===== src/rtl/wb_pkg.sv =====
// Shared types and default sizing for the writeback port arbiter.
package wb_pkg;

    localparam int unsigned DefDataWidth = 32;
    localparam int unsigned DefAddrWidth = 5;
    localparam int unsigned DefDepth     = 2;
    localparam int unsigned DefMaxWait   = 4;

    // One pending register-file write at the default widths.
    typedef struct packed {
        logic [DefAddrWidth-1:0] rd;
        logic [DefDataWidth-1:0] data;
    } wb_req_t;

    // Which source owns the write port this cycle.
    typedef enum logic [1:0] {
        GntNone,
        GntPipe,
        GntDrain,
        GntForce
    } grant_e;

endpackage


===== src/rtl/ll_fifo.sv =====
// Ring buffer holding long-latency results until the write port is free.
module ll_fifo #(
    parameter int unsigned DEPTH = 2,
    parameter int unsigned WIDTH = 37,
    parameter int unsigned CntW  = 2
) (
    input  logic             clk,
    input  logic             rst,
    input  logic             push_i,
    input  logic             pop_i,
    input  logic [WIDTH-1:0] wdata_i,
    output logic [WIDTH-1:0] head_o,
    output logic [CntW-1:0]  count_o
);

    localparam int unsigned PtrW = $clog2(DEPTH);

    logic [WIDTH-1:0] mem_q [DEPTH];
    logic [PtrW-1:0]  wptr_q, rptr_q;
    logic [CntW-1:0]  count_q;

    // Pointers and occupancy; DEPTH is a power of two so pointers wrap naturally.
    always_ff @(posedge clk) begin
        if (rst) begin
            wptr_q  <= '0;
            rptr_q  <= '0;
            count_q <= '0;
        end else begin
            if (push_i) wptr_q <= wptr_q + 1'b1;
            if (pop_i)  rptr_q <= rptr_q + 1'b1;
            case ({push_i, pop_i})
                2'b10:   count_q <= count_q + 1'b1;
                2'b01:   count_q <= count_q - 1'b1;
                default: count_q <= count_q;
            endcase
        end
    end

    // Storage needs no reset; an entry is only read once count covers it.
    always_ff @(posedge clk) begin
        if (push_i) mem_q[wptr_q] <= wdata_i;
    end

    assign head_o  = mem_q[rptr_q];
    assign count_o = count_q;

endmodule


===== src/rtl/wb_port_arbiter.sv =====
// Shares the register-file write port between pipeline writeback and a
// long-latency unit, buffering the latter and forcing drains when needed.
module wb_port_arbiter
    import wb_pkg::*;
#(
    parameter int unsigned DATA_WIDTH = DefDataWidth,
    parameter int unsigned ADDR_WIDTH = DefAddrWidth,
    parameter int unsigned DEPTH      = DefDepth,
    parameter int unsigned MAX_WAIT   = DefMaxWait
) (
    input  logic                  clk,
    input  logic                  rst,
    input  logic                  reg_write_w,
    input  logic [ADDR_WIDTH-1:0] rd_w,
    input  logic [DATA_WIDTH-1:0] result_w,
    input  logic                  ll_valid,
    input  logic [ADDR_WIDTH-1:0] ll_rd,
    input  logic [DATA_WIDTH-1:0] ll_data,
    output logic                  ll_ready,
    output logic                  stall_wb,
    output logic                  rf_we,
    output logic [ADDR_WIDTH-1:0] rf_addr,
    output logic [DATA_WIDTH-1:0] rf_wdata
);

    localparam int unsigned CntW  = $clog2(DEPTH + 1);
    localparam int unsigned WaitW = $clog2(MAX_WAIT + 1);
    localparam int unsigned ReqW  = ADDR_WIDTH + DATA_WIDTH;

    localparam logic [CntW-1:0]  FullCnt   = CntW'(DEPTH);
    localparam logic [WaitW-1:0] WaitLimit = WaitW'(MAX_WAIT);

    logic [CntW-1:0]       count;
    logic [ReqW-1:0]       head;
    logic [ADDR_WIDTH-1:0] head_rd;
    logic [DATA_WIDTH-1:0] head_data;

    logic pipe_req, full, not_empty, force_drain, push, pop;
    grant_e grant;

    logic [WaitW-1:0]      wait_q, wait_d;
    logic                  rf_we_q, rf_we_d;
    logic [ADDR_WIDTH-1:0] rf_addr_q, rf_addr_d;
    logic [DATA_WIDTH-1:0] rf_wdata_q, rf_wdata_d;

    ll_fifo #(
        .DEPTH (DEPTH),
        .WIDTH (ReqW),
        .CntW  (CntW)
    ) u_fifo (
        .clk     (clk),
        .rst     (rst),
        .push_i  (push),
        .pop_i   (pop),
        .wdata_i ({ll_rd, ll_data}),
        .head_o  (head),
        .count_o (count)
    );

    assign head_rd   = head[ReqW-1:DATA_WIDTH];
    assign head_data = head[DATA_WIDTH-1:0];

    // x0 writes are dropped at both sources so rf_we never targets x0.
    assign pipe_req    = reg_write_w && (rd_w != '0);
    assign full        = (count == FullCnt);
    assign not_empty   = (count != '0);
    // Registered state only: keeps stall_wb off any input-to-output path.
    assign force_drain = full || (not_empty && (wait_q >= WaitLimit));

    assign ll_ready = !rst && !full;
    assign stall_wb = !rst && force_drain;
    assign push     = ll_valid && ll_ready && (ll_rd != '0);
    assign pop      = (grant == GntForce) || (grant == GntDrain);

    // Grant priority: forced drain, then pipeline, then opportunistic drain.
    always_comb begin
        grant = GntNone;
        if (force_drain)    grant = GntForce;
        else if (pipe_req)  grant = GntPipe;
        else if (not_empty) grant = GntDrain;
    end

    // Next write-port contents; address/data hold when nothing is granted.
    always_comb begin
        rf_we_d    = 1'b0;
        rf_addr_d  = rf_addr_q;
        rf_wdata_d = rf_wdata_q;
        unique case (grant)
            GntForce, GntDrain: begin
                rf_we_d    = 1'b1;
                rf_addr_d  = head_rd;
                rf_wdata_d = head_data;
            end
            GntPipe: begin
                rf_we_d    = 1'b1;
                rf_addr_d  = rd_w;
                rf_wdata_d = result_w;
            end
            GntNone: ;
            default: ;
        endcase
    end

    // Age of the current head: restarts on every pop, saturates at the limit.
    always_comb begin
        wait_d = wait_q;
        if (pop || !not_empty) begin
            wait_d = '0;
        end else if (wait_q < WaitLimit) begin
            wait_d = wait_q + 1'b1;
        end
    end

    // Wait counter and registered write-port outputs.
    always_ff @(posedge clk) begin
        if (rst) begin
            wait_q     <= '0;
            rf_we_q    <= 1'b0;
            rf_addr_q  <= '0;
            rf_wdata_q <= '0;
        end else begin
            wait_q     <= wait_d;
            rf_we_q    <= rf_we_d;
            rf_addr_q  <= rf_addr_d;
            rf_wdata_q <= rf_wdata_d;
        end
    end

    assign rf_we    = rf_we_q;
    assign rf_addr  = rf_addr_q;
    assign rf_wdata = rf_wdata_q;

endmodule


===== config.mk =====
export PLATFORM = asap7
export DESIGN_NAME = wb_port_arbiter
export DESIGN_NICKNAME = d
export VERILOG_FILES = /design/src/rtl/wb_pkg.sv /design/src/rtl/ll_fifo.sv /design/src/rtl/wb_port_arbiter.sv
export SDC_FILE = /design/constraint.sdc
export NUM_CORES = 1
export LEC_CHECK = 0
export CAP_MARGIN = 0
export CORE_UTILIZATION = 50
export CORNER = WC
export CTS_BUF_LIST = BUFx8_ASAP7_75t_R BUFx16f_ASAP7_75t_R
export DETAILED_ROUTE_END_ITERATION = 10
export DONT_BUFFER_PORTS = 1
export GPL_ROUTABILITY_DRIVEN = 0
export HOLD_SLACK_MARGIN = 5.0
export PLACE_DENSITY = 0.7
export SLEW_MARGIN = 20
export SYNTH_ARGS = -nofsm -noshare
export SYNTH_HDL_FRONTEND = slang
export SYNTH_HIERARCHICAL = 1
export SYNTH_MINIMUM_KEEP_SIZE = 0
export SYNTH_SLANG_ARGS = --single-unit

===== constraint.sdc =====
# times in ps, capacitances in fF
create_clock -name clk -period 460 [get_ports clk]
set_input_delay 92 -clock clk [delete_from_list [all_inputs] [get_ports clk]]
set_output_delay 92 -clock clk [all_outputs]
set_load 2 [all_outputs]

==> reports/qor.yml, run 1 <==
die:
  dieArea_um2: 202
  fp.dieW_um: 14.2
  fp.dieH_um: 14.2
  io_pins: 118
  row_count: 44
  initial_core_util: 0.517
  coreArea_um2: 144
detailed_routing:
  via_count: 4794
  drt-wirelength-per-cell_um: 1.83
  routed_wl_mm: 1.32
  route.detailed.drc: 0
  vias_per_cell: 6.68
  dr.pass1.iters: 4
  ant_nets: 0
  drt_iter0_drc: 142
cts:
  cts.sinks: 120
  root_buffer: "BUFx8"
  clock_tree.buffer_depth: 2
  postCtsSetupRepairBufs: 0
  cts.htree.levels: 4
  cts_tree: "done"
  clk_pin_slew_ps: 17
  cts_buffers: 17
  clkLatencyLatePin_ps: 111
sta:
  max_clock_freq_ghz: 2.27
  post-route-period-util: 0.958
  fin_ws_ps: 19.3
  rsz0062_at_grt: "false"
  worstMarginPinSlew_ps: 185
  final-max-slew-violation-count: 0
  period_needed_ps: 441
  fin_hold_ws_ps: 10.3
  setup_viol: 0
  skew_ps: 9.46
  hold_violations: 0
  relSlewSlack: 0.421
  finalSetupTns_ps: 0
worst_setup_path:
  regToRegSetupSlack_ps: 19
  worstRegToRegCells: 9
  rr_startpoint: "u_fifo/count_o[0]"
  cp_top_family: "simple AND/OR/NAND/NOR gates"
  r2r-end: "u_fifo/mem_q[0][10]"
  startpoint_type: "flip-flop"
  critPathSlowestCell: "DFFHQNx1"
  critical_path_class: "flip-flop to flip-flop"
  crit_path_end_kind: "flip-flop"
  path_cells: "INVx2 -> INVx1 -> NAND2x1 -> AND2x2 -> AND3x2 -> AND2x6 -> BUFx6f -> NOR2x1 -> AO21x1"
  max_stage_delay_ps: 92
  path_buf_inv: 3
  path_max_fanout: 20
  arrival_ps: 539
  worst_ep_required_time_ps: 558
global_route:
  grt_pass1_wl_mm: 2.09
  grt_pass1_vias: 4715
  grt_max_degree: 45
  use_m4: 0.0415
  grt_overflow: 0
  gr-max-usage-layer: "M2"
  grt_util_m3: 0.158
  grt_use_total: 0.0819
  grtUsagem2: 0.170
synth:
  syn-num-nets: 620
  syn_avg_cell_area_um2: 0.138
  ys_types: 32
  synth_ff_type: "DFFHQNx1"
  ys_async_sr_fraction: 0
  yosys.area.top_type_share: 0.469
  yosysTopAreaCell: "DFFHQNx1"
  synth_common_cells: "120 x DFFHQNx1, 83 x INVx1, 76 x NOR2x1"
  ys_top_cells_by_area: "DFFHQNx1 47%, NOR2x1 8.9%, AO222x2 7.5%, OA21x2 5.5%, AO21x1 5.2%"
  yosys_warnings: 33
  netlist_instances: 542
  ys_seq_area_frac: 0.469
  syn_area_um2: 74.6
  synth-seq-cells: 120
  yosysMostFrequentCell: "DFFHQNx1"
power:
  p_int_uw: 888
  switching_share: 0.279
  seq_power_share: 0.403
  power.switching_uw: 344
  powerDensity_nw_per_um2: 14100
  power.leakage_uw: 1.03
  power_frac_clock: 0.281
  peakVddDrop_v: 0.00372
  pwr-share-comb: 0.316
finish:
  drive_gt1_frac: 0.400
  diodes: 0
  nFillCells: 685
  synthToLayoutAreaGrowth_pct: 17.3
  nets: 697
hold_path:
  hold_path.class: "input pin to flip-flop"
  holdCritStartpoint: "rst"
  min_to: "u_fifo/wptr_q"
  hold_depth: 2
outcome:
  status: "finished clean"
placement:
  post-place-ws_ps: 18.2
  port-buffer-count: 0
  dpl.hpwl_um: 917
job:
  drv_cap: 0
## flip-flops by register name, indices dropped and copies added, names as in the netlist, named ones only
name / flops
u_fifo/mem_q: 74
wait_q: 3
u_fifo/rptr_q: 1
rf_wdata: 32
u_fifo/wptr_q: 1
rf_addr: 5
u_fifo/count_o: 2
rf_we: 1
## area by class of cell
class	instances	area, um2	share of cell area
flip-flops and latches	120	35.0	0.400
multi-input cells	304	31.8	0.363
repair buffers	91	7.42	0.0848
clock buffers	23	6.50	0.0743
inverters	85	3.76	0.0430
well taps	88	2.57	0.0293
clock inverters	7	0.481	0.00550
## metrics by stage
stage	util	total power, uW	area, um2	cells
after CTS	0.604	1240	87.2	717
final	0.606	1230	87.5	718
after detailed placement	0.518	881	74.8	613
after global routing	0.606	1270	87.5	718
after global placement	0.518	876	74.8	613
after floorplan	-	854	74.6	542
## placed cells by master (no fill, tap or decap), types with 4 or more instances in the layout
cell / synthesis / layout
INVx1: 83 / 84
INVx3: 1 / 4
BUFx16f: 0 / 17
AND2x2: 11 / 11
AO222x2: 32 / 32
BUFx8: 0 / 6
OA21x2: 40 / 40
AO21x1: 44 / 44
NAND2x1: 41 / 41
BUFx6f: 3 / 6
NOR2x1: 76 / 76
BUFx2: 11 / 81
DFFHQNx1: 120 / 119
AO21x2: 30 / 30
AO221x2: 5 / 5
## power groups by stage
stage / clock network, uW / logic, uW / registers [uW]
global route: 359 / 410 / 503
global placement: 0 / 373 / 503
floorplan: 0 / 360 / 494
finish: 347 / 390 / 497
detailed placement: 0 / 378 / 503
CTS: 349 / 389 / 497
## timing repair
item                                    4_1_cts  5_1_grt
hold buffers                                 74        1
endpoints found under the setup margin        0       53
gates resized for setup                       0        6
hold endpoints to repair                    110        1
## worst max-delay path by stage
stage / start / endpoint / cells after the start
3_3_place_gp: u_fifo/count_o[0] / u_fifo/mem_q[1][7] / 10
3_5_place_dp: u_fifo/count_o[0] / u_fifo/mem_q[1][7] / 10
4_1_cts: u_fifo/count_o[0] / u_fifo/mem_q[1][7] / 10
2_1_floorplan: u_fifo/count_o[0] / u_fifo/mem_q[1][10] / 10
6_report: u_fifo/count_o[0] / u_fifo/mem_q[0][10] / 9
5_1_grt: u_fifo/count_o[0] / u_fifo/mem_q[0][26] / 9
## routing by layer
| metal | vias up | share of wire | wire length, um |
|---|---|---|---|
| M1 | 1958 | - | - |
| M2 | 2470 | 0.38 | 506 |
| M3 | 279 | 0.45 | 592 |
| M4 | 87 | 0.11 | 139 |
| M5 | 0 | 0.058 | 76 |
| M6 | 0 | 0 | 0 |
| M7 | - | 0 | 0 |
## cell families after synthesis
logic type,after synthesis,synth area share
AO/OA/AOI/OAI,156,0.242
AND/OR/NAND/NOR,145,0.177
flip-flops,120,0.469
buffers and inverters,118,0.106
XOR/XNOR,3,0.00645
Power figures use the tool's default switching activity.
==> run 2, diff against run 1 <==
Settings changed: PLACE_DENSITY 0.7 to not set, PLACE_DENSITY_LB_ADDON set to 0.12.
==> run 2 against run 1 <==
Against the previous run:
- first-iteration DRC count up 13%
- design area about the same
- global-route usage increased by 0.18 points
- worst hold slack improved by 1.6 ps
- wire length increased by 1.3%
- register-to-register slack gained 10 ps
- worst setup slack gained 10 ps
- critical path type unchanged
==> reports/qor.yml, run 2 (synthesis results as in run 1) <==
outcome:
  status: "finished clean"
detailed_routing:
  drt-wirelength-per-cell_um: 1.84
  vias_per_cell: 6.65
  routed_wl_mm: 1.33
  route.detailed.drc: 0
  dr.pass1.iters: 6
  drt_iter0_drc: 161
  via_count: 4814
  ant_nets: 0
power:
  powerDensity_nw_per_um2: 14000
  seq_power_share: 0.404
  power.switching_uw: 338
  p_int_uw: 887
  pwr-share-comb: 0.319
  power.leakage_uw: 1.03
  switching_share: 0.276
  peakVddDrop_v: 0.00374
  power_frac_clock: 0.276
sta:
  final-max-slew-violation-count: 0
  worstMarginPinSlew_ps: 188
  setup_viol: 0
  hold_violations: 0
  rsz0062_at_grt: "false"
  relSlewSlack: 0.413
  period_needed_ps: 431
  skew_ps: 7.30
  finalSetupTns_ps: 0
  max_clock_freq_ghz: 2.32
  post-route-period-util: 0.936
worst_setup_path:
  worst_ep_required_time_ps: 558
  regToRegSetupSlack_ps: 29
  rr_startpoint: "u_fifo/count_o[0]"
  worstSetupStartpoint: "u_fifo/count_o[0]"
  cp.depth: 10
  startpoint_type: "flip-flop"
  path_cells: "INVx2 -> INVx1 -> NAND2x1 -> AND2x2 -> AND3x2 -> INVx3 -> NOR2x2 -> BUFx6f -> NOR2x1 -> AO21x2"
  arrival_ps: 528
  critical_path_class: "flip-flop to flip-flop"
  cp_top_family: "simple AND/OR/NAND/NOR gates"
  worstRegToRegCells: 10
  path_max_fanout: 18
  max_stage_delay_ps: 84
  critPathSlowestCell: "DFFHQNx1"
  crit_path_end_kind: "flip-flop"
  path_buf_inv: 4
  r2r-end: "u_fifo/mem_q[1][26]"
global_route:
  grt_pass1_wl_mm: 2.12
  grt_use_total: 0.0837
  grt_pass1_vias: 4654
  grt_overflow: 0
  grt_max_degree: 38
cts:
  clkLatencyLatePin_ps: 110
  cts.htree.levels: 4
  root_buffer: "BUFx8"
  cts_buffers: 17
  cts.sinks: 120
  cts_tree: "done"
  clk_pin_slew_ps: 16
  clock_tree.buffer_depth: 2
finish:
  drive_gt1_frac: 0.401
  layout_commonest_cell: "DFFHQNx1"
  largest_reg_flops: 74
  layout_common_cells: "119 x DFFHQNx1, 87 x INVx1, 84 x BUFx2, 76 x NOR2x1, 44 x AO21x1"
  nets: 703
  largest-register: "u_fifo/mem_q"
  synthToLayoutAreaGrowth_pct: 17.4
  layout.cells.non_filler: 724
  diodes: 0
hold_path:
  min_to: "u_fifo/wptr_q"
  holdCritStartpoint: "rst"
  hold_path.class: "input pin to flip-flop"
  hold_depth: 2
job:
  drv_cap: 0
die:
  fp.dieH_um: 14.2
  initial_core_util: 0.517
  dieArea_um2: 202
  fp.dieW_um: 14.2
  row_count: 44
  coreArea_um2: 144
  io_pins: 118
placement:
  dpl.hpwl_um: 935
  port-buffer-count: 0
  place_inst: 617
run 2: metal layers:
metal	vias up	routed length, um	GRT usage	share of wire
M6	0	0	0	0
M3	280	602	0.158	0.45
M2	2484	506	0.182	0.38
M7	-	0	0	0
M4	80	145	0.0355	0.11
M1	1970	-	-	-
M5	0	78	0.0366	0.059
run 2: timing repair:
action,4_1_cts,5_1_grt
endpoints found under the hold margin,111,0
setup buffers,0,3
resized for setup,0,1
hold buffers,74,0
endpoints found under the setup margin,0,8
run 2: metrics by stage:
| stage | setup slack, ps | hold slack, ps | util | area, um2 | total power, uW |
|---|---|---|---|---|---|
| 6_report | 29.4 | 11.8 | 0.607 | 87.6 | 1230 |
| 3_5_place_dp | 19.5 | 105 | 0.521 | 75.1 | 883 |
| 2_1_floorplan | 13.1 | 102 | - | 74.6 | 854 |
| 5_1_grt | 10.3 | 8.22 | 0.607 | 87.6 | 1270 |
| 4_1_cts | 12.3 | 9.06 | 0.605 | 87.3 | 1230 |
| 3_3_place_gp | 26.3 | 105 | 0.521 | 75.1 | 879 |
run 2: power by group through the flow:
stage	combinational [uW]	sequential (uW)	clock, uW
3_3_place_gp	378	502	0
2_1_floorplan	360	494	0
6_report	392	496	339
4_1_cts	393	496	343
3_5_place_dp	381	502	0
5_1_grt	413	502	351
run 2: how the worst max path moves through the flow:
| stage | slack [ps] | to |
|---|---|---|
| 2_1_floorplan | 13 | u_fifo/mem_q[1][10] |
| 3_3_place_gp | 26 | u_fifo/mem_q[1][32] |
| 3_5_place_dp | 19 | u_fifo/mem_q[1][32] |
| 4_1_cts | 12 | u_fifo/mem_q[1][32] |
| 5_1_grt | 10 | u_fifo/mem_q[1][10] |
| 6_report | 29 | u_fifo/mem_q[1][26] |
run 2: area by class of cell:
cell class | instances | area (um2)
Multi-Input combinational cell | 304 | 31.7
Clock buffer | 24 | 6.53
Tap cell | 88 | 2.57
Fill cell | 748 | 56.8
Timing Repair Buffer | 97 | 7.67
Sequential cell | 120 | 35.0
Clock inverter | 6 | 0.292
Inverter | 85 | 3.76
==> run 3, diff against run 2 <==
Settings changed: GPL_ROUTABILITY_DRIVEN 0 to not set, TNS_END_PERCENT set to 50.
Clock period 460 ps to 410 ps, I/O delays scaled along.
==> run 3 against run 2 <==
Against the previous run:
- utilization rose by 2.6 points
- combinational power rose by 17%
- sequential power rose by 12%
- wire length is 6.0% higher
- sequential share of layout area is 1.7 points lower
- cell count up 3.9%
- largest power group unchanged
==> reports/qor.yml, run 3 (synthesis results as in run 1) <==
outcome:
  status: "finished clean"
detailed_routing:
  route.detailed.drc: 0
  drt_iter0_drc: 113
  dr.pass1.iters: 4
  wl_m4_um: 152
  routed_wl_mm: 1.41
  wl_m3_um: 636
  ant_nets: 0
  vias_per_cell: 6.59
  via_count: 4958
  drt-wirelength-per-cell_um: 1.88
  wirelength_m2_um: 545
placement:
  post-place-ws_ps: 2.77
  dpl.hpwl_um: 940
  gp_congestion: 0.538
  place_inst: 621
  port-buffer-count: 0
sta:
  relSlewSlack: 0.517
  post-route-period-util: 0.999
  setup_viol: 0
  max_clock_freq_ghz: 2.44
  skew_ps: 8.45
  fin_hold_ws_ps: 8.08
  fin_ws_ps: 0.443
  hold_violations: 0
  worstMarginPinSlew_ps: 154
  rsz0062_at_grt: "true"
  period_needed_ps: 410
  final-max-slew-violation-count: 0
finish:
  nFillCells: 719
  layout_commonest_cell: "DFFHQNx1"
  synthToLayoutAreaGrowth_pct: 22.5
  layout_common_cells: "119 x DFFHQNx1, 97 x BUFx2, 81 x INVx1, 71 x NOR2x1, 44 x AO21x1"
  layout.cells.non_filler: 752
  largest_reg_flops: 74
  nets: 730
  seqCellArea_um2: 35.0
  multi_input_area_um2: 32.3
  largest-register: "u_fifo/mem_q"
  drive_gt1_frac: 0.443
  diodes: 0
die:
  dieArea_um2: 202
  initial_core_util: 0.517
  fp.dieH_um: 14.2
  row_count: 44
  io_pins: 118
  coreArea_um2: 144
  fp.dieW_um: 14.2
global_route:
  grt_use_total: 0.0837
  grt_pass1_vias: 4703
  grt_pass1_wl_mm: 2.12
  grt_overflow: 0
  grt_max_degree: 41
job:
  drv_cap: 0
worst_setup_path:
  crit_path_end_kind: "flip-flop"
  critical_path_class: "flip-flop to flip-flop"
  critPathSlowestCell: "DFFHQNx1"
  max_stage_delay_ps: 85
  arrival_ps: 509
  r2r-end: "u_fifo/mem_q[1][15]"
  rr_startpoint: "u_fifo/count_o[0]"
  startpoint_type: "flip-flop"
  path_cells: "INVx2 -> INVx2 -> NAND2x1 -> AND2x2 -> AND3x4 -> INVx4 -> NOR2x2 -> BUFx6f -> BUFx6f -> NOR2x1 -> AO21x2"
  cp_top_family: "simple AND/OR/NAND/NOR gates"
  worst_ep_required_time_ps: 510
  regToRegSetupSlack_ps: 0.4
  worstSetupStartpoint: "u_fifo/count_o[0]"
  cp.depth: 11
  path_buf_inv: 5
  endpoint: "u_fifo/mem_q[1][15]"
  path_max_fanout: 6
  worstRegToRegCells: 11
cts:
  cts.sinks: 120
  cts_tree: "done"
  cts.htree.levels: 4
  clkLatencyLatePin_ps: 111
  root_buffer: "BUFx8"
  cts_buffers: 17
  clock_tree.buffer_depth: 2
  clk_pin_slew_ps: 17
hold_path:
  hold_path.class: "input pin to flip-flop"
power:
  powerDensity_nw_per_um2: 15500
  peakVddDrop_v: 0.00434
  power.leakage_uw: 1.13
## run 3: changes by cell type in the layout (fill, tap and decap cells not counted), sizes merged
cell	previous run	this run
INV	91	95
NOR2	77	78
BUF	121	144
## run 3: worst register-to-register path: stages, from the launching register on
cell and delay [ps]:
DFFHQNx1 85, INVx2 24, INVx2 13, NAND2x1 19, AND2x2 36, AND3x4 49, INVx4 17, NOR2x2 28
BUFx6f 40, BUFx6f 31, NOR2x1 17, AO21x2 40
## run 3: repair_timing
| item | CTS | global route |
|---|---|---|
| hold buffers | 80 | 5 |
| setup buffers | 0 | 8 |
| gates cloned | 0 | 7 |
| setup endpoints to repair | 2 | 43 |
| endpoints found under the hold margin | 115 | 5 |
| pin swaps | 0 | 3 |
| gates resized for setup | 0 | 20 |
## run 3: final cells by class
type,count,share of cell area
clock inverters,10,0.00782
multi-input cells,305,0.353
repair buffers,123,0.115
inverters,85,0.0417
well taps,88,0.0281
clock buffers,21,0.0705
flip-flops and latches,120,0.383
## run 3: per-layer routing
metal | track usage | part of all wire | vias up
M1 | - | - | 2026
M2 | 0.172 | 0.39 | 2589
M3 | 0.161 | 0.45 | 261
M4 | 0.0417 | 0.11 | 82
M5 | 0.0368 | 0.055 | 0
M6 | 0 | 0 | 0
M7 | 0 | 0 | -
## run 3: worst min path at each step
stage | from | end | slack [ps] | cells after the start
detailed placement | ll_data[21] | u_fifo/mem_q[0][21] | 95 | 1
floorplan | ll_data[10] | u_fifo/mem_q[0][10] | 95 | 1
CTS | ll_data[16] | u_fifo/mem_q[0][16] | 5 | 2
global placement | ll_data[0] | u_fifo/mem_q[1][0] | 95 | 1
finish | ll_data[19] | u_fifo/mem_q[0][19] | 8 | 2
global route | ll_data[1] | u_fifo/mem_q[1][1] | 4 | 2
## run 3: power breakdown
group	total, uW	internal, uW	switching, uW	leakage [uW]
registers	555	485	69.9	0.356
logic	459	258	201	0.628
clock network	399	269	129	0.151
## run 3: stage by stage
step / total power [uW] / TNS [ps] / cell area (um2) / util
3_3_place_gp: 997 / 0 / 75.9 / 0.526
4_1_cts: 1410 / -1.44 / 88.9 / 0.616
5_1_grt: 1460 / -256 / 91.4 / 0.633
6_report: 1410 / 0 / 91.4 / 0.633
3_5_place_dp: 1000 / 0 / 75.9 / 0.526
2_1_floorplan: 964 / -419 / 75.5 / -
